Note: the PDK is modified. The flow below ran on ASAP7 with modified .lib files, in which the cells' delays, pin capacitances and power were randomly rescaled. The results are therefore not those of the original ASAP7. The other PDK files (.lef, .gds, wire RC) are unchanged.

==> src/rtl/pipe_hazard_ctrl.sv <==
// Hazard/sequencing controller for the 5-stage RV64 pipeline:
// stage enables, bubbles/flushes, EX forwarding and memory-wait freeze.
module pipe_hazard_ctrl #(
   parameter int unsigned MAX_WAIT = 16,
   parameter int unsigned CNT_W    = 32
) (
   input  logic             clk,
   input  logic             rst,
   input  logic [6:0]       id_opcode,
   input  logic [4:0]       id_rs1,
   input  logic [4:0]       id_rs2,
   input  logic [4:0]       id_ex_rd,
   input  logic             id_ex_is_load,
   input  logic [4:0]       ex_rs1,
   input  logic [4:0]       ex_rs2,
   input  logic [4:0]       ex_mem_rd,
   input  logic             ex_mem_regwrite,
   input  logic             ex_mem_is_branch,
   input  logic             ex_mem_mem_req,
   input  logic             mem_ready,
   input  logic [4:0]       mem_wb_rd,
   input  logic             mem_wb_regwrite,
   output logic             pc_en,
   output logic             if_id_en,
   output logic             id_ex_en,
   output logic             ex_mem_en,
   output logic             if_id_flush,
   output logic             id_ex_bubble,
   output logic             ex_mem_flush,
   output logic             mem_wb_bubble,
   output logic [1:0]       fwd_a,
   output logic [1:0]       fwd_b,
   output logic             mem_timeout,
   output logic [CNT_W-1:0] stall_cnt,
   output logic [CNT_W-1:0] flush_cnt
);

   typedef enum logic {RUN, MEM_WAIT} state_e;

   localparam logic [6:0] OP_LUI   = 7'b0110111;
   localparam logic [6:0] OP_AUIPC = 7'b0010111;
   localparam logic [6:0] OP_JAL   = 7'b1101111;
   localparam logic [6:0] OP_R     = 7'b0110011;
   localparam logic [6:0] OP_RW    = 7'b0111011;
   localparam logic [6:0] OP_ST    = 7'b0100011;
   localparam logic [6:0] OP_BR    = 7'b1100011;
   localparam logic [7:0] TO_LIM   = 8'(MAX_WAIT - 1);

   state_e           state_q, state_d;
   logic [7:0]       wait_cnt_q, wait_cnt_d;
   logic             timeout_q, timeout_d;
   logic [CNT_W-1:0] stall_q, stall_d;
   logic [CNT_W-1:0] flush_q, flush_d;

   logic use_rs1, use_rs2, lu_hit;
   logic mem_wait, br_go, lu_go;

   function automatic logic [1:0] fwd_sel(input logic [4:0] rs);
      if (ex_mem_regwrite && ex_mem_rd != 5'd0 && ex_mem_rd == rs)
         return 2'b10;
      else if (mem_wb_regwrite && mem_wb_rd != 5'd0 && mem_wb_rd == rs)
         return 2'b01;
      else
         return 2'b00;
   endfunction

   assign use_rs1 = !(id_opcode inside {OP_LUI, OP_AUIPC, OP_JAL});
   assign use_rs2 = id_opcode inside {OP_R, OP_RW, OP_ST, OP_BR};

   assign lu_hit = id_ex_is_load && id_ex_rd != 5'd0 &&
                   ((use_rs1 && id_ex_rd == id_rs1) ||
                    (use_rs2 && id_ex_rd == id_rs2));

   // A pending access outranks everything; a branch in MEM is held until ready.
   assign mem_wait = ex_mem_mem_req && !mem_ready;
   assign br_go    = !mem_wait && ex_mem_is_branch;
   assign lu_go    = !mem_wait && !br_go && lu_hit;

   assign fwd_a = rst ? fwd_sel(ex_rs1) : 2'b00;
   assign fwd_b = rst ? fwd_sel(ex_rs2) : 2'b00;

   always_comb begin
      pc_en         = 1'b1;
      if_id_en      = 1'b1;
      id_ex_en      = 1'b1;
      ex_mem_en     = 1'b1;
      if_id_flush   = 1'b0;
      id_ex_bubble  = 1'b0;
      ex_mem_flush  = 1'b0;
      mem_wb_bubble = 1'b0;
      state_d       = RUN;
      wait_cnt_d    = 8'd0;
      timeout_d     = timeout_q;
      stall_d       = stall_q;
      flush_d       = flush_q;

      unique case (1'b1)
         mem_wait: begin
            pc_en         = 1'b0;
            if_id_en      = 1'b0;
            id_ex_en      = 1'b0;
            ex_mem_en     = 1'b0;
            mem_wb_bubble = 1'b1;
            state_d       = MEM_WAIT;
            if (state_q == RUN)
               wait_cnt_d = 8'd1;
            else if (wait_cnt_q == 8'hFF)
               wait_cnt_d = 8'hFF;
            else
               wait_cnt_d = wait_cnt_q + 8'd1;
            if (wait_cnt_q >= TO_LIM)
               timeout_d = 1'b1;
         end
         br_go: begin
            if_id_flush  = 1'b1;
            id_ex_bubble = 1'b1;
            ex_mem_flush = 1'b1;
            flush_d      = flush_q + 1'b1;
         end
         lu_go: begin
            pc_en        = 1'b0;
            if_id_en     = 1'b0;
            id_ex_bubble = 1'b1;
         end
         default: ;
      endcase

      if (!pc_en)
         stall_d = stall_q + 1'b1;

      if (!rst) begin
         pc_en         = 1'b0;
         if_id_en      = 1'b0;
         id_ex_en      = 1'b0;
         ex_mem_en     = 1'b0;
         if_id_flush   = 1'b1;
         id_ex_bubble  = 1'b1;
         ex_mem_flush  = 1'b1;
         mem_wb_bubble = 1'b1;
      end
   end

   always_ff @(posedge clk or negedge rst) begin
      if (!rst) begin
         state_q    <= RUN;
         wait_cnt_q <= 8'd0;
         timeout_q  <= 1'b0;
         stall_q    <= '0;
         flush_q    <= '0;
      end else begin
         state_q    <= state_d;
         wait_cnt_q <= wait_cnt_d;
         timeout_q  <= timeout_d;
         stall_q    <= stall_d;
         flush_q    <= flush_d;
      end
   end

   assign mem_timeout = timeout_q;
   assign stall_cnt   = stall_q;
   assign flush_cnt   = flush_q;

endmodule

==> config.mk <==
export PLATFORM = asap7
export DESIGN_NAME = pipe_hazard_ctrl
export DESIGN_NICKNAME = d
export VERILOG_FILES = /design/src/rtl/pipe_hazard_ctrl.sv
export SDC_FILE = /design/constraint.sdc
export NUM_CORES = 1
export LEC_CHECK = 0
export ABC_AREA = 1
export ABC_CLOCK_PERIOD_IN_PS = 158
export BC_NLDM_LIB_FILES = /design/modified/asap7sc7p5t_AO_RVT_FF_nldm_211120.lib /design/modified/asap7sc7p5t_INVBUF_RVT_FF_nldm_220122.lib /design/modified/asap7sc7p5t_OA_RVT_FF_nldm_211120.lib /design/modified/asap7sc7p5t_SIMPLE_RVT_FF_nldm_211120.lib /design/modified/asap7sc7p5t_SEQ_RVT_FF_nldm_220123.lib
export BUFFER_PORTS_ARGS = -buffer_cell BUFx2_ASAP7_75t_R
export CAP_MARGIN = 10
export CORE_AREA = 1 1 17.2 17.4
export CORNER = BC
export DETAILED_ROUTE_END_ITERATION = 6
export DIE_AREA = 0 0 18.2 18.4
export GPL_ROUTABILITY_DRIVEN = 0
export PLACE_DENSITY_LB_ADDON = 0.05
export SETUP_SLACK_MARGIN = 15.0
export SYNTH_ARGS = -nofsm -noshare
export SYNTH_HDL_FRONTEND = slang
export SYNTH_SLANG_ARGS = --single-unit
==> constraint.sdc <==
# times in ps, capacitances in fF
create_clock -name clk -period 158 [get_ports clk]
set_input_delay 31.6 -clock clk [delete_from_list [all_inputs] [get_ports clk]]
set_output_delay 31.6 -clock clk [all_outputs]
set_load 10 [all_outputs]
==> asap7_excerpts/config.mk <==
# Excerpt of asap7/config.mk
# The design's config.mk overrides what is set with ?=.
export DONT_USE_CELLS          = *x1p*_ASAP7* *xp*_ASAP7*
export DONT_USE_CELLS          += SDF* ICG*
export IO_PLACER_H             ?= M4
export IO_PLACER_V             ?= M5
export MIN_ROUTING_LAYER       ?= M2
export MIN_CLK_ROUTING_LAYER   ?= M4
export MAX_ROUTING_LAYER       ?= M7
==> asap7_excerpts/tech.lef <==
# Excerpt of asap7/lef/asap7_tech_1x_201209.lef
LAYER M2
  TYPE ROUTING ;
  DIRECTION HORIZONTAL ;
  WIDTH 0.018 ;
  PITCH 0.045 0.036 ;
END M2
LAYER M3
  TYPE ROUTING ;
  DIRECTION VERTICAL ;
  PITCH 0.036 ;
  WIDTH 0.018 ;
END M3
LAYER M4
  TYPE ROUTING ;
  DIRECTION HORIZONTAL ;
  PITCH 0.048 ;
  WIDTH 0.024 ;
END M4
LAYER M5
  TYPE ROUTING ;
  DIRECTION VERTICAL ;
  PITCH 0.048 ;
  WIDTH 0.024 ;
END M5
LAYER M6
  TYPE ROUTING ;
  DIRECTION HORIZONTAL ;
  PITCH 0.064 ;
  WIDTH 0.032 ;
END M6
LAYER M7
  TYPE ROUTING ;
  DIRECTION VERTICAL ;
  PITCH 0.064 ;
  WIDTH 0.032 ;
  TYPE ROUTING ;
  DIRECTION VERTICAL ;
END M7
# Excerpt of asap7/lef/asap7sc7p5t_28_R_1x_220121a.lef
SITE asap7sc7p5t
  CLASS CORE ;
  SIZE 0.054 BY 0.270 ;
END asap7sc7p5t
==> asap7_excerpts/setRC.tcl <==
# Excerpt of asap7/setRC.tcl
# kohm/um and fF/um, for estimates until the routed wires are extracted.
set_layer_rc -layer M2 -resistance 4.62311E-02 -capacitance 1.84542E-01
set_layer_rc -layer M3 -resistance 3.63251E-02 -capacitance 1.53955E-01
set_layer_rc -layer M4 -resistance 2.03083E-02 -capacitance 1.89434E-01
set_layer_rc -layer M5 -resistance 1.93005E-02 -capacitance 1.71593E-01
set_layer_rc -layer M6 -resistance 1.18619E-02 -capacitance 1.76146E-01
set_layer_rc -layer M7 -resistance 1.25311E-02 -capacitance 1.47030E-01
set_wire_rc -signal -resistance 3.23151E-02 -capacitance 1.73323E-01
set_wire_rc -clock -resistance 5.13971E-02 -capacitance 1.44549E-01
==> asap7_excerpts/modified/cells.lib <==
/* modified .lib: these are not the original PDK's values */
/* Excerpt of the modified library that the flow read. It holds, for a selection of cell families,
   the type with the most total area after synthesis (run 1). Some cells of the worst setup path
   after synthesis (run 1) are included. Some of that path's arcs have their delay table, with only
   the index points near the path's slews and loads. The other tables are samples, cut to their
   first index points. All files have the units and conditions of the first. Everything else is left
   out. */
/* /design/modified/asap7sc7p5t_AO_RVT_FF_nldm_211120.lib (modified) */
library (asap7sc7p5t_AO_RVT_FF_nldm_211120) {
  delay_model : table_lookup;
  capacitive_load_unit (1,ff);
  leakage_power_unit : "1pW";
  time_unit : "1ps";
  voltage_unit : "1V";
  nom_voltage : 0.77;
  lu_table_template (delay_template_7x7_x1) {
    variable_1 : input_net_transition;
    variable_2 : total_output_net_capacitance;
  }
  cell (AO21x1_ASAP7_75t_R) {
    area : 0.08748;
    leakage_power () {
      value : 115.641;
    }
    pin (Y) {
      direction : output;
      function : "(A1 * A2) + (B)";
      timing () {
        related_pin : "A1";
        timing_sense : positive_unate;
        timing_type : combinational;
        cell_rise (delay_template_7x7_x1) {
          index_1 ("5, 10");
          index_2 ("0.72, 1.44, 2.88");
          values ( \
            "15.2588, 18.0737, 23.1157", \
            "16.3453, 19.1648, 24.2001" \
          );
        }
      }
    }
    pin (A1) {
      direction : input;
      capacitance : 0.855611;
    }
    pin (A2) {
      direction : input;
      capacitance : 0.875159;
    }
    pin (B) {
      direction : input;
      capacitance : 0.875559;
    }
  }
}
/* /design/modified/asap7sc7p5t_INVBUF_RVT_FF_nldm_220122.lib (modified) */
library (asap7sc7p5t_INVBUF_RVT_FF_nldm_211120) {
  lu_table_template (delay_template_7x7_x1) {
    variable_1 : input_net_transition;
    variable_2 : total_output_net_capacitance;
  }
  cell (BUFx2_ASAP7_75t_R) {
    area : 0.0729;
    leakage_power () {
      value : 99.1556;
    }
    pin (Y) {
      direction : output;
      function : "A";
      timing () {
        related_pin : "A";
        timing_sense : positive_unate;
        timing_type : combinational;
        cell_fall (delay_template_7x7_x1) {
          index_1 ("10, 20, 40");
          index_2 ("2.88, 5.76, 11.52");
          values ( \
            "14.141, 17.2457, 22.9364", \
            "16.7111, 19.818, 25.4741", \
            "20.7159, 23.9287, 29.6592" \
          );
        }
      }
    }
    pin (A) {
      direction : input;
      capacitance : 0.634746;
    }
  }
  cell (INVx1_ASAP7_75t_R) {
    area : 0.04374;
    leakage_power () {
      value : 45.9888;
    }
    pin (Y) {
      direction : output;
      function : "!A";
      timing () {
        related_pin : "A";
        timing_sense : negative_unate;
        timing_type : combinational;
        cell_fall (delay_template_7x7_x1) {
          index_1 ("20, 40, 80");
          index_2 ("5.76, 11.52, 23.04, 46.08");
          values ( \
            "14.8744, 24.1048, 42.7251, 79.9274", \
            "19.0749, 28.6348, 47.2303, 84.3682", \
            "24.9388, 37.1245, 56.0817, 93.5669" \
          );
        }
      }
    }
    pin (A) {
      direction : input;
      capacitance : 0.74525;
    }
  }
}
/* /design/modified/asap7sc7p5t_OA_RVT_FF_nldm_211120.lib (modified) */
library (asap7sc7p5t_OA_RVT_FF_nldm_211120) {
  lu_table_template (delay_template_7x7_x1) {
    variable_1 : input_net_transition;
    variable_2 : total_output_net_capacitance;
  }
  cell (OAI21x1_ASAP7_75t_R) {
    area : 0.11664;
    leakage_power () {
      value : 68.6809;
    }
    pin (Y) {
      direction : output;
      function : "(!A1 * !A2) + (!B)";
      timing () {
        related_pin : "A1";
        timing_sense : negative_unate;
        timing_type : combinational;
        cell_rise (delay_template_7x7_x1) {
          index_1 ("5, 10");
          index_2 ("0.72, 1.44");
          values ( \
            "6.02304, 7.53663", \
            "7.21232, 8.70217" \
          );
        }
      }
    }
    pin (A1) {
      direction : input;
      capacitance : 1.46227;
    }
    pin (A2) {
      direction : input;
      capacitance : 1.27313;
    }
    pin (B) {
      direction : input;
      capacitance : 1.62709;
    }
  }
}
/* /design/modified/asap7sc7p5t_SIMPLE_RVT_FF_nldm_211120.lib (modified) */
library (asap7sc7p5t_SIMPLE_RVT_FF_nldm_250407) {
  lu_table_template (delay_template_7x7) {
    variable_1 : input_net_transition;
    variable_2 : total_output_net_capacitance;
  }
  power_lut_template (power_template_7x7) {
    variable_1 : input_transition_time;
    variable_2 : total_output_net_capacitance;
  }
  cell (AND2x4_ASAP7_75t_R) {
    area : 0.1458;
    pin (Y) {
      direction : output;
      function : "(A * B)";
      timing () {
        related_pin : "A";
        timing_sense : positive_unate;
        timing_type : combinational;
        cell_rise (delay_template_7x7) {
          index_1 ("5, 10");
          index_2 ("2.88, 5.76, 11.52");
          values ( \
            "16.5661, 19.4894, 24.5351", \
            "17.7065, 20.6304, 25.6785" \
          );
        }
      }
    }
    pin (A) {
      direction : input;
      capacitance : 1.16214;
    }
    pin (B) {
      direction : input;
      capacitance : 1.11992;
    }
  }
  cell (AND3x1_ASAP7_75t_R) {
    area : 0.08748;
    cell_leakage_power : 67.0616;
    leakage_power () {
      value : 67.0616;
    }
    pin (Y) {
      direction : output;
      function : "(A * B * C)";
    }
    pin (A) {
      direction : input;
      capacitance : 0.672922;
    }
    pin (B) {
      direction : input;
      capacitance : 0.63082;
    }
    pin (C) {
      direction : input;
      capacitance : 0.66478;
    }
  }
  cell (NAND2x1_ASAP7_75t_R) {
    area : 0.08748;
    cell_leakage_power : 50.3857;
    leakage_power () {
      value : 50.3857;
    }
    pin (Y) {
      direction : output;
      function : "(!A) + (!B)";
      timing () {
        related_pin : "A";
        timing_sense : negative_unate;
        timing_type : combinational;
        cell_rise (delay_template_7x7) {
          index_1 ("40, 80");
          index_2 ("0.72, 1.44, 2.88");
          values ( \
            "18.1418, 21.5299, 27.3677", \
            "24.8898, 29.3339, 37.0228" \
          );
        }
      }
    }
    pin (A) {
      direction : input;
      capacitance : 1.54294;
    }
    pin (B) {
      direction : input;
      capacitance : 1.54519;
    }
  }
  cell (NOR2x1_ASAP7_75t_R) {
    area : 0.08748;
    cell_leakage_power : 60.0935;
    leakage_power () {
      value : 60.0935;
    }
    pin (Y) {
      direction : output;
      function : "(!A * !B)";
      timing () {
        related_pin : "A";
        timing_sense : negative_unate;
        timing_type : combinational;
        cell_rise (delay_template_7x7) {
          index_1 ("5, 10, 20");
          index_2 ("0.72, 1.44");
          values ( \
            "8.78647, 11.2328", \
            "10.3647, 12.8891", \
            "12.398, 15.4077" \
          );
        }
      }
    }
    pin (A) {
      direction : input;
      capacitance : 1.22017;
    }
    pin (B) {
      direction : input;
      capacitance : 1.23669;
    }
  }
  cell (OR4x1_ASAP7_75t_R) {
    area : 0.10206;
    cell_leakage_power : 52.5834;
    leakage_power () {
      value : 52.5834;
    }
    pin (Y) {
      direction : output;
      function : "(A) + (B) + (C) + (D)";
      timing () {
        related_pin : "A";
        timing_sense : positive_unate;
        timing_type : combinational;
        cell_rise (delay_template_7x7) {
          index_1 ("5, 10");
          index_2 ("0.72, 1.44");
          values ( \
            "8.65943, 10.4474", \
            "9.89671, 11.6868" \
          );
        }
      }
      internal_power () {
        related_pin : "D";
        rise_power (power_template_7x7) {
          index_1 ("5, 10");
          index_2 ("0.72, 1.44, 2.88");
          values ( \
            "0.296674, 0.306333, 0.315153", \
            "0.294104, 0.303923, 0.312042" \
          );
        }
      }
    }
    pin (A) {
      direction : input;
      capacitance : 0.775177;
    }
    pin (B) {
      direction : input;
      capacitance : 0.724101;
    }
    pin (C) {
      direction : input;
      capacitance : 0.722554;
    }
    pin (D) {
      direction : input;
      capacitance : 0.743923;
    }
  }
  cell (TIEHIx1_ASAP7_75t_R) {
    area : 0.04374;
    cell_leakage_power : 1.05511;
    leakage_power () {
      value : 1.05511;
    }
    pin (H) {
      direction : output;
      function : "1";
    }
  }
  cell (XOR2x2_ASAP7_75t_R) {
    area : 0.16038;
    cell_leakage_power : 193.996;
    leakage_power () {
      value : 193.996;
    }
    pin (Y) {
      direction : output;
      function : "(A * !B) + (!A * B)";
      timing () {
        related_pin : "A";
        timing_sense : non_unate;
        timing_type : combinational;
        cell_rise (delay_template_7x7) {
          index_1 ("5, 10");
          index_2 ("1.44, 2.88, 5.76");
          values ( \
            "19.4808, 21.6611, 25.3725", \
            "20.7183, 22.902, 26.6127" \
          );
        }
      }
      internal_power () {
        related_pin : "B";
        rise_power (power_template_7x7) {
          index_1 ("5, 10, 20");
          index_2 ("1.44, 2.88, 5.76");
          values ( \
            "1.08954, 1.10092, 1.11969", \
            "1.07922, 1.0929, 1.10776", \
            "1.07338, 1.08621, 1.10285" \
          );
        }
      }
    }
    pin (A) {
      direction : input;
      capacitance : 1.27466;
    }
    pin (B) {
      direction : input;
      capacitance : 1.38463;
    }
  }
}
/* /design/modified/asap7sc7p5t_SEQ_RVT_FF_nldm_220123.lib (modified) */
library (asap7sc7p5t_SEQ_RVT_FF_nldm_220123) {
  lu_table_template (delay_template_7x7) {
    variable_1 : input_net_transition;
    variable_2 : total_output_net_capacitance;
  }
  power_lut_template (passive_power_template_7x1) {
    variable_1 : input_transition_time;
  }
  cell (DFFASRHQNx1_ASAP7_75t_R) {
    area : 0.37908;
    leakage_power () {
      value : 200.205;
    }
    pin (QN) {
      direction : output;
      function : "IQN";
      timing () {
        related_pin : "CLK";
        timing_sense : non_unate;
        timing_type : rising_edge;
        cell_rise (delay_template_7x7) {
          index_1 ("5, 10, 20");
          index_2 ("0.72, 1.44");
          values ( \
            "29.9246, 32.7854", \
            "31.1518, 34.0208", \
            "33.3451, 36.2145" \
          );
        }
      }
    }
    pin (CLK) {
      direction : input;
      capacitance : 0.513215;
      internal_power () {
        when : "(!D * !RESETN * !SETN * !QN)";
        rise_power (passive_power_template_7x1) {
          index_1 ("5, 10, 20");
          values ( \
            "0.217425, 0.214279, 0.211232" \
          );
        }
      }
    }
    pin (D) {
      direction : input;
      capacitance : 0.635898;
    }
    pin (RESETN) {
      direction : input;
      capacitance : 0.818967;
    }
    pin (SETN) {
      direction : input;
      capacitance : 1.18775;
    }
    ff (IQN,IQNN) {
      clear : "!SETN";
      clocked_on : "CLK";
      next_state : "!D";
      preset : "!RESETN";
    }
  }
}
The following results are with the modified .lib, not the original.
[Yosys cells after proc, flatten, opt, wreduce, memory -nomap -nowiden]
Index checks and enable logic that the tools add are counted.
Word-level totals
  register bits: 74
  word-level logic and storage cells: 69
Cells by class
  add/sub/neg operators: 3
  magnitude comparators: 1
  eq/ne operators: 14
  multiplexer cells: 19
  reduce and logical (&&, ||, !) cells: 27
Operators with widths (number)
  $add 32x1->32 const B: 2
  $eq 5x5->1: 6
  $eq 7x6->1 const B: 4
  $mux 8: 3
  $reduce_bool 5->1: 3
  $eq 7x7->1 const B: 2
  $logic_and 1x1->1: 14
  $mux 1: 12
  $add 8x1->8 const B: 1
  $eq 8x8->1 const B: 1
  $ge 8x4->1 const B: 1
  $mux 2: 4
  $eq 7x5->1 const B: 1
  $logic_not 1->1: 4
  $reduce_bool 4->1: 1
  $reduce_or 2->1: 2
  $reduce_bool 3->1: 1
  $reduce_and 2->1: 1
  $logic_or 1x1->1: 1

[Longest topological paths before layout]
Gate-level depths: netlist (run 1).
  depth after elaboration: 10
  mapped depth: 12

[Worst setup path after synthesis (run 1)]
Ideal clock, no wire load.
  path type: input to output
  from: input mem_ready
  to: output pc_en
  arrival: 205.0 ps
  data required time: 126.4 ps
  setup slack: -78.6 ps
  stages: 8
  buffers on the path: 1
  path through: INVx2 > AND2x4 > INVx4 > NAND2x1 > INVx1 > NAND2x1 > INVx1 > BUFx2
On the way
  longest elaborated chain between the ends: 10
RTL lines
  from (decl): RTL line 20  | input logic mem_ready,
  $logic_not 1->1 (*): RTL line 75  | assign mem_wait = ex_mem_mem_req && !mem_ready;
  $logic_and 1x1->1 (*): RTL line 75
  via mem_wait: RTL line 56  | logic mem_wait, br_go, lu_go;
  $logic_not 1->1: RTL line 76, 77
  $logic_and 1x1->1: RTL line 76  | assign br_go = !mem_wait && ex_mem_is_branch;
  $logic_not 1->1: RTL line 77  | assign lu_go = !mem_wait && !br_go && lu_hit;
  $logic_and 1x1->1 (2 in series): RTL line 77
  $reduce_or 2->1 (no source line) (*)
  $mux 1 (*) (2 in series)
  to (decl): RTL line 23  | output logic pc_en,
The timed path passes the listed nets; every way through them passes the cells marked *.

[Worst setup path after layout (run 1)]
  from: input mem_ready
  to: output if_id_en
On the way
  longest elaborated chain between the ends: 10
RTL lines
  $logic_not 1->1 (*): RTL line 75
  $logic_and 1x1->1 (*): RTL line 75
  via mem_wait: RTL line 56
  $logic_not 1->1: RTL line 76, 77
  $logic_and 1x1->1: RTL line 76
  $logic_not 1->1: RTL line 77
  $logic_and 1x1->1 (2 in series): RTL line 77
  $reduce_or 2->1 (no source line) (*)
  $mux 1 (*): RTL line 97  | unique case (1'b1)
  $mux 1 (*): RTL line 131  | if (!rst) begin
  to (decl): RTL line 24  | output logic if_id_en,
Marked as above.

[Use of the excerpt's cells after synthesis (run 1)]
Instances and area
  DFFASRHQNx1: number 74, total area 28.052 um^2
  XOR2x2: number 68, total area 10.906 um^2
  OR4x1: number 70, total area 7.144 um^2
  OAI21x1: number 58, total area 6.765 um^2
  NAND2x1: number 62, total area 5.424 um^2
  INVx1: number 116, total area 5.074 um^2
  AO21x1: number 15, total area 1.312 um^2
  BUFx2: number 17, total area 1.239 um^2
  NOR2x1: number 14, total area 1.225 um^2
  AND3x1: number 2, total area 0.175 um^2
  AND2x4: number 1, total area 0.146 um^2
  TIEHIx1: number 1, total area 0.044 um^2
  other types (17): number 82, total area 9.390 um^2
  total: number 580, total area 76.895 um^2

[Worst setup path after synthesis (run 1), arc by arc]
Ideal clock, no wire load.
Start of the path
  path type: input to output
  arrival at the input port: 31.6 ps
Arc by arc
  INVx2: arc A to Y, transitions fall to rise, input transition 0.0 ps, load 2.02 fF, arc delay 2.9 ps, arrival at the output 34.5 ps
  AND2x4: arc A to Y, transitions rise to rise, input transition 4.4 ps, load 4.97 fF, arc delay 18.5 ps, arrival at the output 53.1 ps
  INVx4: arc A to Y, transitions rise to fall, input transition 13.3 ps, load 6.84 fF, arc delay 6.5 ps, arrival at the output 59.5 ps
  NAND2x1: arc B to Y, transitions fall to rise, input transition 8.1 ps, load 10.75 fF, arc delay 37.6 ps, arrival at the output 97.1 ps
  INVx1: arc A to Y, transitions rise to fall, input transition 76.3 ps, load 12.13 fF, arc delay 37.3 ps, arrival at the output 134.4 ps
  NAND2x1: arc A to Y, transitions fall to rise, input transition 50.3 ps, load 0.75 fF, arc delay 20.0 ps, arrival at the output 154.4 ps
  INVx1: arc A to Y, transitions rise to fall, input transition 20.7 ps, load 10.63 fF, arc delay 22.8 ps, arrival at the output 177.3 ps
  BUFx2: arc A to Y, transitions fall to fall, input transition 37.7 ps, load 10.00 fF, arc delay 27.7 ps, arrival at the output 205.0 ps
End of the path
  arrival: 205.0 ps
  data required time: 126.4 ps
  setup slack: -78.6 ps

The following results are with the modified .lib, not the original.
==> metrics.md, run 1 <==
| Metric | Value |
|---|---|
| Clk slew on worst S/H paths | 14 ps |
| Final Hold Vio Count | 0 |
| Peak supply drop | 0.0141 V |
| DRC viols | 0 |
| Core ar. | 262 um2 |
| Crit-path max FO | 2 |
| R2R depth | 6 |
| Endpoints failing setup | 61 |
| Synth unique cells | 29 |
| Slew headroom | between 60% and 70% |
| PwrDens | 28,500 nW/um2 |
| FF+latch count, synth | 74 |
| Total GRT Usage | 7.26% |
| Final WL | roughly 2000 um |
| Fin crit share | 113% |
| First-pass GRT wire length | roughly 3200 um |
| Synth warn | 1 |
| Vias in the first global route | 6,611 |
| Area Overhead vs Synth | 67.1% |
| CTS Buf Count | 9 |
| GRT Residual Overflow | 0 |
| Nets | 1,072 |
| Netlist Area Pre-Place | a little under 80 um2 |
| Min-Delay Startpoint | ex_mem_mem_req |
| Max H-tree Level | 3 |
| Failing checks | negative setup slack |
| Status | finished with violations |
| IO Count | 127 |
| CTS tree | done |
| RSZ-0062 raised after global routing | yes |
| First-pass iteration count of the detailed router | 3 |
| DR iter-0 viols | 96 |
| Antenna Cells | 0 |
| Routed Antenna Nets | 0 |
| Hold-critical path depth | 3 |
| Quantity of I/O buffers inserted on ports | around 130 |
| Worst reg2reg startpoint | stall_cnt[4] |
| Final Instance Count excl. Fillers | 1,147 |
| Total number of vias | around 6,800 |
| Die area | between 300 and 400 um2 |
| Max-Cap Viols | 0 |
| Gate Count Post-Synth | 580 |
| Slew Viols, Final | 0 |
| Sequential area share after synthesis | 36.5% |
| Measured slew at the worst slew-check pin | roughly 97 ps |
| Placed cell areas | ~100 um2 |
| Deepest clock path buffer count | 2 |
| Sink Count | 74 |
| Share of cells above drive strength 1 | ~59% |
| Dpl cells | 1,006 |
| Final setup margin | -21.0 ps |
| Endpoint, Worst Hold | state_q |
| WL/cell | 1.75 um |
| Setup crit end kind | output pin |
| Via density per instance | 5.89 |
| Initial core utilization | 29.4% |
| Root Buffer | BUFx4 |
| HP Class | in2reg |
| Crit path launch type | input port |
| F_max | between 5000 and 6000 MHz |
| Avg Cell Area, Syn | between 0.1 and 0.15 um2 |
| Post-DP HPWL | 1530 um |
| Static leakage | 96.7 nW |
| Final Critical Period | 179 ps |
| Clk_skew | 3.16 ps |
| R2r endpoint | stall_cnt[20] |
| Total Power | 0.00366 W |
| Row cnt | 60 |
| Critical path arrival | 147 ps |
| Cts hold-fix bufs | 0 |
| Worst-Skew Late Latency | 40 ps |
| Critical Path RT | 126 ps |
| Largest net degree at the start of global routing | 65 |
| R2R Setup Slk | -14 ps |
| Cell area after layout | 128 um2 |
| Die Ht | 18.4 um |
| Setup CP Type | in2out |
| Chip Width | 18.2 um |
==> area by class of cell <==
class	count	area (um2)
repair buffers	387	42.7
multi-input cells	357	42.3
tie cells	74	3.24
inverters	119	6.81
clock inverters	3	0.219
clock buffers	13	1.74
fillers	1454	133
flip-flops and latches	74	28.1
well taps	120	3.50
==> placed cells by master (no fill, tap or decap), drive strengths merged <==
cell and n:
NAND2 62, XOR2 69, AND2 2, BUF 400
AO21 15, OR5 14, XNOR2 9, OR4 70
OR3 16, AND4 1, AND5 1, AND3 2
OAI22 2, NOR2 14, OA31 3, OR2 13
OA21 6, OAI21 58, INV 122, TIEHI 74
DFFASRHQN 74
==> synthesized netlist by cell type <==
cell type	n	area, um2
NAND2x1	62	5.42
OA31x2	3	0.656
AND4x1	1	0.102
AND3x1	2	0.175
AND5x1	1	0.117
INVx4	1	0.0875
OR5x1	14	1.63
AND2x2	1	0.0875
BUFx6f	5	0.729
OR2x2	13	1.14
XOR2x2	68	10.9
XNOR2x2	9	1.44
INVx2	2	0.117
TIEHIx1	1	0.0437
OA21x2	6	0.612
AND2x4	1	0.146
OR4x1	70	7.14
DFFASRHQNx1	74	28.1
OAI21x1	58	6.77
OAI22x1	2	0.292
AO21x1	15	1.31
NOR2x1	14	1.22
BUFx12f	1	0.262
XOR2x1	1	0.175
OR3x1	15	1.31
BUFx3	6	0.525
BUFx2	17	1.24
OR3x2	1	0.102
INVx1	116	5.07
==> per-layer routing <==
layer | up-vias | GRT usage (%) | wire, um | share of wire (%)
M1 | 2697 | - | - | -
M2 | 3695 | 15.0 | 746 | 37
M3 | 271 | 15.7 | 1050 | 52
M4 | 95 | 2.50 | 127 | 6.3
M5 | 0 | 1.96 | 81 | 4.0
M6 | 0 | 0 | 0 | 0
M7 | - | 0 | 0 | 0
==> timing repair <==
item                                    4_1_cts  5_1_grt
pin swaps                                    45       35
setup buffers                                86       36
resized for setup                           331       62
endpoints found under the hold margin         0        0
cloned                                        1        2
endpoints found under the setup margin      142      142
==> power by group <==
part / internal [W] / switching (W) / total, W
clock: 0.000228 / 0.000277 / 0.000505
combinational: 0.00111 / 0.00141 / 0.00251
sequential: 0.000503 / 0.000135 / 0.000637
==> sequential cells by signal (all words and copies together), names as in the netlist <==
register     cells
flush_cnt       32
state_q          1
stall_cnt       32
mem_timeout      1
wait_cnt_q       8
==> stage by stage <==
stage               setup TNS (ps)  hold slack, ps  utilization, %  worst slack [ps]
floorplan                     -459            17.9               -             -29.0
global placement             -1710            30.5            39.8             -41.3
detailed placement           -1686            30.9            39.8             -41.1
CTS                           -583            18.8            47.0             -25.6
global route                  -800            18.2            49.1             -25.6
finish                        -560            20.1            49.1             -21.0
==> worst max path at each step <==
stage          startpoint            end  slack [ps]  depth (start not counted)
2_1_floorplan   mem_ready          pc_en         -29                         10
5_1_grt         mem_ready       if_id_en         -26                         11
3_5_place_dp    mem_ready  stall_cnt[30]         -41                         11
3_3_place_gp    mem_ready   stall_cnt[9]         -41                         11
6_report        mem_ready       if_id_en         -21                         11
4_1_cts         mem_ready       if_id_en         -26                         11
==> cell families (layout without fill, tap and decap cells) <==
logic type,Yosys count,after routing,share of synthesized area [%]
flops,74,74,36.5
compound gates,84,84,12.5
simple gates,195,195,24.2
xor+xnor,78,78,16.3
buf+inv,148,522,10.4
other cells,1,74,0.0569
==> worst max-delay path, cell delays in order <==
cell	delay, ps
BUFx12f	8
INVx8	3
AND2x4	17
INVx4	4
AND3x4	22
NAND2x2	9
INVx2	6
NAND2x1	8
NAND2x1	14
INVx2	7
BUFx6f	13
(Power assumes the default switching activity.)
==> run 2, diff against run 1 <==
--- a/config.mk
+++ b/config.mk
@@ -5,15 +5,14 @@
 export SDC_FILE = /design/constraint.sdc
 export NUM_CORES = 1
 export LEC_CHECK = 0
-export ABC_AREA = 1
 export ABC_CLOCK_PERIOD_IN_PS = 158
 export BC_NLDM_LIB_FILES = /design/modified/asap7sc7p5t_AO_RVT_FF_nldm_211120.lib /design/modified/asap7sc7p5t_INVBUF_RVT_FF_nldm_220122.lib /design/modified/asap7sc7p5t_OA_RVT_FF_nldm_211120.lib /design/modified/asap7sc7p5t_SIMPLE_RVT_FF_nldm_211120.lib /design/modified/asap7sc7p5t_SEQ_RVT_FF_nldm_220123.lib
 export BUFFER_PORTS_ARGS = -buffer_cell BUFx2_ASAP7_75t_R
 export CAP_MARGIN = 10
-export CORE_AREA = 1 1 17.2 17.4
+export CORE_AREA = 1 1 11.5 22.1
 export CORNER = BC
 export DETAILED_ROUTE_END_ITERATION = 6
-export DIE_AREA = 0 0 18.2 18.4
+export DIE_AREA = 0 0 12.5 23.1
 export GPL_ROUTABILITY_DRIVEN = 0
 export PLACE_DENSITY_LB_ADDON = 0.05
 export SETUP_SLACK_MARGIN = 15.0
The following results are with the modified .lib, not the original.
==> run 2 against run 1 <==
The run still ends with negative setup slack unresolved; synthesized cell count down 26%; routed wire length down 11%; utilization rose by 3.5 points; largest cell class unchanged; highest routed layer unchanged.
==> metrics.md, run 2 <==
| Metric | Value |
|---|---|
| Die Ht | 23.1 um (+26%) |
| Max H-tree Level | 3 (unchanged) |
| Via density per instance | 5.42 (-8.0%) |
| Setup crit end kind | output pin |
| Synth warn | 1 (unchanged) |
| Sw Ratio | 48.5% (-1.3 points) |
| Async set or reset register ratio after synthesis | 100% (unchanged) |
| Netlist Area Pre-Place | 64.4 um2 (-16%) |
| First-pass GRT wire length | 2760 um (-13%) |
| CTS tree | done |
| Slew headroom | 78.3% (+8.6 points) |
| Fin crit share | 146% (+32 points) |
| Final WL | 1780 um (-11%) |
| Routed Antenna Nets | 0 (unchanged) |
| HP Class | in2async |
| Cell with the most instances after synthesis | XNOR2x2 |
| Antenna Cells | 0 (unchanged) |
| Crit path launch type | input port |
| Routing usage on M2 | 13.4% (-1.6 points) |
| Root Buffer | BUFx4 |
| First-pass iteration count of the detailed router | 4 (+1) |
| Clk slew on worst S/H paths | 16 ps (about the same) |
| Sequential area share after synthesis | 43.5% (+7.1 points) |
| Crit-path max FO | 2 (unchanged) |
| FF+latch count, synth | 74 (unchanged) |
| Critical Path RT | 126 ps (about the same) |
| Failing checks | negative setup slack |
| Setup CP Type | in2out |
| Core ar. | 217 um2 (-17%) |
| Die area | 289 um2 (-14%) |
| Clk_skew | 2.64 ps (-0.522 ps) |
| Final Critical Period | 230 ps (+51.0 ps) |
| Chip Width | 12.5 um (-31%) |
| Quantity of I/O buffers inserted on ports | 126 (unchanged) |
| Final Hold Vio Count | 0 (unchanged) |
| Clock network power share | 13.1% (-0.7 points) |
| GRT Residual Overflow | 0 (unchanged) |
| Row cnt | 77 (+28%) |
| Cts hold-fix bufs | 0 (unchanged) |
| NetSw | 0.00187 W (+3.0%) |
| Synth area leader | DFFASRHQNx1 |
| Vias in the first global route | 5,573 (-16%) |
| DR iter-0 viols | 71 (-26%) |
| Synth unique cells | 26 (-10%) |
| Final setup margin | -72.0 ps (-51.0 ps) |
| GR M3 Demand/Resource | 18.0% (+2.3 points) |
| Initial core utilization | 29.7% (+0.34 points) |
| PwrDens | 33,900 nW/um2 (+19%) |
| Slew Viols, Final | 0 (unchanged) |
| Peak supply drop | 0.0194 V (+38%) |
| Worst-Skew Late Latency | 40 ps (about the same) |
| R2R Setup Slk | -60 ps (-46 ps) |
| Commonest cells after routing, fill and taps aside | BUFx3, BUFx6f, XNOR2x2 |
| Status | finished with violations |
| IO Count | 127 (unchanged) |
| Endpoints failing setup | 66 (+8.2%) |
| Total number of vias | 5,451 (-19%) |
| Static leakage | 90.8 nW (-6.1%) |
| Reg power frac | 17.8% (+0.4 points) |
| GR Util M4 | 3.22% (+0.72 points) |
| CTS Buf Count | 9 (unchanged) |
| Combinational power share | 69.1% (+0.3 points) |
| R2R depth | 6 (unchanged) |
| Nets | 897 (-16%) |
| Largest net degree at the start of global routing | 30 (-54%) |
| Busiest layer in global routing | M3 |
| Share of Yosys cell area claimed by the top area cell type | 43.5% (+7.1 points) |
| Main area contributors after synthesis | DFFASRHQNx1, XNOR2x2, INVx1, OR3x1, OA211x2 |
| Post-DP HPWL | 1370 um (-10%) |
| F_max | 4350 MHz (-22%) |
| R2r endpoint | flush_cnt[30] |
| Total GRT Usage | 7.66% (+0.40 points) |
| Measured slew at the worst slew-check pin | 69.6 ps (-27.4 ps) |
| Pint | 0.00199 W (+8.3%) |
| Gate Count Post-Synth | 431 (-26%) |
| RSZ-0062 raised after global routing | yes |
| DRC viols | 0 (unchanged) |
| Critical path arrival | 198 ps (+51 ps) |
| Total Power | 0.00386 W (+5.7%) |
| Worst reg2reg startpoint | flush_cnt[5] |
| Share of cells above drive strength 1 | 66.5% (+7.9 points) |
| Core Util, Final | 52.6% (+3.5 points) |
| Area Overhead vs Synth | 76.9% |
| Sink Count | 74 (unchanged) |
| Most common cell after layout, fill and taps aside | BUFx3 |
| Deepest clock path buffer count | 2 (unchanged) |
| Commonest cells in the netlist | XNOR2x2, INVx1, DFFASRHQNx1 |
| Max-Cap Viols | 0 (unchanged) |
| WL/cell | 1.77 um (+0.95%) |
| Dominant synthesized flop cell | DFFASRHQNx1 |
| Avg Cell Area, Syn | 0.149 um2 (+13%) |
==> run 2: cell types whose count changed after synthesis, moves of 17 or more <==
cell	change
INVx1	-33
NAND2x1	-55
OA211x2	+17
OAI21x1	-47
OR4x1	-54
XNOR2x2	+75
XOR2x2	-65
==> run 2: what timing repair did <==
action,4_1_cts,5_1_grt
resized for setup,327,66
pin swaps,43,32
setup buffers,57,31
cloned,2,1
endpoints found under the setup margin,138,141
==> run 2: power groups by stage <==
stage	sequential [W]	clock, W	combinational, W
after global routing	0.000698	0.000539	0.00276
after floorplan	0.000807	0	0.00126
after detailed placement	0.000704	0	0.00202
after CTS	0.000689	0.000516	0.00253
after global placement	0.000702	0	0.00202
final	0.000688	0.000506	0.00267
==> run 2: through the flow <==
stage / instance area [um2] / worst slack (ps) / setup TNS (ps) / instances / hold WS, ps
finish: 114 / -72.0 / -2233 / 1006 / 16.7
global route: 114 / -75.8 / -2377 / 1006 / 16.4
global placement: 93.1 / -85.7 / -3369 / 899 / 30.5
floorplan: 69.1 / -82.3 / -2503 / 504 / 17.9
detailed placement: 93.1 / -87.8 / -3434 / 899 / 31.0
CTS: 109 / -75.7 / -1974 / 974 / 16.9
==> run 2: final cells by class <==
cell class                 count  area, um2
inverter                      83       4.68
tap                          154       4.49
sequential                    74       28.1
multi-input combinational    263       33.6
clock buffer                  11       1.59
tie                           74       3.24
clock inverter                 5      0.379
fill                        1146        103
timing repair buffer         342       38.0
==> run 2: metal layers <==
| metal | share of wire [%] | routed length (um) |
|---|---|---|
| M7 | 0 | 0 |
| M6 | 0 | 0 |
| M5 | 2.3 | 40 |
| M4 | 7.8 | 139 |
| M3 | 57 | 1020 |
| M2 | 33 | 580 |
==> run 2: how the worst max path moves through the flow <==
stage | from | depth (start not counted) | endpoint | slack [ps]
after floorplan | id_ex_rd[4] | 7 | pc_en | -82
final | id_ex_rd[0] | 8 | pc_en | -72
after global placement | id_ex_rd[2] | 8 | if_id_en | -86
after CTS | id_rs1[0] | 8 | pc_en | -76
after global routing | id_ex_rd[0] | 8 | pc_en | -76
after detailed placement | id_ex_rd[4] | 8 | pc_en | -88
==> run 2: worst max-delay path: stages <==
cell and delay, ps:
BUFx6f 8, XNOR2x2 17, AND5x2 33, AND5x1 32, AO22x2 29, NOR2x2 13
AND2x4 20, BUFx6f 13
==> run 2: logic make-up after synthesis <==
kind of cell / after synthesis / synth area share [%]
compound gates: 55 / 9.78
xor+xnor: 88 / 21.9
buf+inv: 93 / 6.77
flops: 74 / 43.5
other cells: 1 / 0.0679
simple gates: 120 / 17.9
==> run 3, diff against run 2 <==
--- a/config.mk
+++ b/config.mk
@@ -5,7 +5,7 @@
 export SDC_FILE = /design/constraint.sdc
 export NUM_CORES = 1
 export LEC_CHECK = 0
-export ABC_CLOCK_PERIOD_IN_PS = 158
+export ABC_CLOCK_PERIOD_IN_PS = 230
 export BC_NLDM_LIB_FILES = /design/modified/asap7sc7p5t_AO_RVT_FF_nldm_211120.lib /design/modified/asap7sc7p5t_INVBUF_RVT_FF_nldm_220122.lib /design/modified/asap7sc7p5t_OA_RVT_FF_nldm_211120.lib /design/modified/asap7sc7p5t_SIMPLE_RVT_FF_nldm_211120.lib /design/modified/asap7sc7p5t_SEQ_RVT_FF_nldm_220123.lib
 export BUFFER_PORTS_ARGS = -buffer_cell BUFx2_ASAP7_75t_R
 export CAP_MARGIN = 10
==> constraint.sdc (replaced) <==
# times in ps, capacitances in fF
create_clock -name clk -period 230 [get_ports clk]
set_input_delay 46 -clock clk [delete_from_list [all_inputs] [get_ports clk]]
set_output_delay 46 -clock clk [all_outputs]
set_load 10 [all_outputs]
The following results are with the modified .lib, not the original.
==> run 3 against run 2 <==
The flow still finishes with violations (negative setup slack); setup slack improved by 43 ps; design area is 22% lower; critical path depth unchanged; sequential share of layout area is 6.8 points higher; first-iteration DRC count increased by 37%; hold slack gained 5.9 ps; clock skew increased by 0.091 ps; critical path type unchanged; critical endpoint is now if_id_en; combinational power fell by 56%; final cell count is 16% lower.
==> metrics.md, run 3 (synthesized netlist as in run 2, its figures left out) <==
| Metric | Value |
|---|---|
| Core Util, Final | 41.2% (-11 points) |
| Post-DP HPWL | 1240 um (-9.3%) |
| Deepest clock path buffer count | 2 (unchanged) |
| Bufs and invs on worst path | 2 (unchanged) |
| Slew Viols, Final | 0 (unchanged) |
| Final Instance Count excl. Fillers | 844 (-16%) |
| Cts hold-fix bufs | 0 (unchanged) |
| Crit-path max FO | 2 (unchanged) |
| Fin crit share | 113% |
| Peak supply drop | 0.0118 V (-39%) |
| Total number of vias | 4,810 (-12%) |
| Root Buffer | BUFx4 |
| Row cnt | 77 (unchanged) |
| Max-Cap Viols | 0 (unchanged) |
| Routed Antenna Nets | 0 (unchanged) |
| Max H-tree Level | 3 (unchanged) |
| Critical Path RT | 184 ps (+58 ps) |
| RSZ-0062 raised after global routing | yes |
| Status | finished with violations |
| Via density per instance | 5.70 (+5.2%) |
| Die Ht | 23.1 um (unchanged) |
| WL/cell | 1.88 um (+6.4%) |
| Worst-Skew Late Latency | 40 ps (about the same) |
| Worst path cell trace | BUFx3 -> XNOR2x2 -> AND5x2 -> AND5x1 -> AO22x2 -> NOR2x2 -> AND2x4 -> BUFx6f |
| Endpoints failing setup | 3 (-95%) |
| Final Critical Period | around 260 ps |
| Most common cell after layout, fill and taps aside | BUFx2 |
| PwrDens | 22,700 nW/um2 (-33%) |
| Clk_skew | 2.73 ps (+0.0907 ps) |
| Static leakage | 58.4 nW (-36%) |
| Nets | 735 (-18%) |
| Area Overhead vs Synth | 38.7% |
| Fillers | 1,152 (+0.52%) |
| Measured slew at the worst slew-check pin | 70.6 ps (+1.04 ps) |
| F_max | 3860 MHz |
| Vias in the first global route | 4,820 (-14%) |
| Largest net degree at the start of global routing | 41 (+37%) |
| Setup CP Type | in2out |
| Quantity of I/O buffers inserted on ports | 126 (unchanged) |
| Antenna Cells | 0 (unchanged) |
| Critical path arrival | 213 ps (+15 ps) |
| Setup crit end kind | output pin |
| Slew headroom | 77.9% (-0.32 points) |
| Final Hold Vio Count | 0 (unchanged) |
| Core ar. | 217 um2 (unchanged) |
| Die area | 289 um2 (unchanged) |
| DR iter-0 viols | 97 (+37%) |
| Dpl cells | 817 (-9.1%) |
| CTS Buf Count | 9 (unchanged) |
| First-pass iteration count of the detailed router | 3 (-1) |
| Crit path launch type | input port |
| HP Class | in2async |
| DRC viols | 0 (unchanged) |
| Final setup margin | -29.3 ps (+42.8 ps) |
| Failing checks | negative setup slack |
| Commonest cells after routing, fill and taps aside | BUFx2, XNOR2x2, INVx1 |
| CP max stage delay | 32 ps (about the same) |
| GRT Residual Overflow | 0 (unchanged) |
| Clk slew on worst S/H paths | 14 ps (about the same) |
| First-pass GRT wire length | 2490 um (-9.7%) |
| Final WL | 1590 um (-11%) |
| Initial core utilization | 29.7% (unchanged) |
| Critical path's slowest cell | AND5x2 |
| IO Count | 127 (unchanged) |
| Sink Count | 74 (unchanged) |
| CTS tree | done |
| TNS Setup | -80.3 ps (+2152 ps) |
| Family with the most delay on the worst path | simple AND/OR/NAND/NOR gates |
| Chip Width | 12.5 um (unchanged) |
| Share of cells above drive strength 1 | 49.9% (-17 points) |
| Total GRT Usage | 6.95% (-0.71 points) |
==> run 3: worst paths after layout <==
kind                                    start       endpoint  slack, ps  cells after the start
worst min-delay path                      rst  stall_cnt[30]         23                      2
worst max register to register  flush_cnt[11]  flush_cnt[31]         18                      6
worst max-delay path              id_ex_rd[4]       if_id_en        -29                      8
max in group asynchronous                 rst  flush_cnt[24]        151                      3
min in group clk                  mem_timeout    mem_timeout         31                      1
worst min register to register    mem_timeout    mem_timeout         31                      1
==> run 3: final cells by class <==
class / count / area (um2) / share of cell area, %
Tie cell: 74 / 3.24 / 3.62
Timing Repair Buffer: 180 / 15.5 / 17.4
Multi-Input combinational cell: 263 / 32.6 / 36.5
Clock buffer: 15 / 1.72 / 1.93
Clock inverter: 1 / 0.0729 / 0.0816
Tap cell: 154 / 4.49 / 5.03
Inverter: 83 / 3.63 / 4.06
Sequential cell: 74 / 28.1 / 31.4
==> run 3: metrics by stage <==
stage	cell area, um2	setup slack (ps)	hold WS [ps]	power [W]
global placement	84.7	-40.1	30.5	0.00171
CTS	88.6	-27.2	20.3	0.00205
floorplan	68.0	-39.3	29.3	0.00142
global route	89.3	-31.9	19.7	0.00210
finish	89.3	-29.3	22.6	0.00203
detailed placement	84.7	-41.4	30.2	0.00171
==> run 3: metal layers <==
layer,track usage [%],share of wire [%],wire length [um]
M2,12.6,33,524
M3,15.6,55,866
M4,3.06,9.4,149
M5,2.34,3.0,47
M6,0,0,0
M7,0,0,0
==> run 3: worst reg2reg max path, stage by stage (launching register included) <==
cell         delay (ps)
DFFASRHQNx1          36
OR3x1                22
OR5x1                32
OR5x1                33
OR5x1                34
OR5x1                36
XNOR2x1               9
==> run 3: power by group <==
group	internal (W)	switching, W
sequential	0.000389	0.000142
clock	0.000144	0.000176
combinational	0.000406	0.000773
==> run 3: timing repair <==
item / in CTS / in global routing
cloned: 1 / 0
resized for setup: 43 / 9
setup buffers: 8 / 2
endpoints found under the setup margin: 9 / 12
pin swaps: 19 / 11
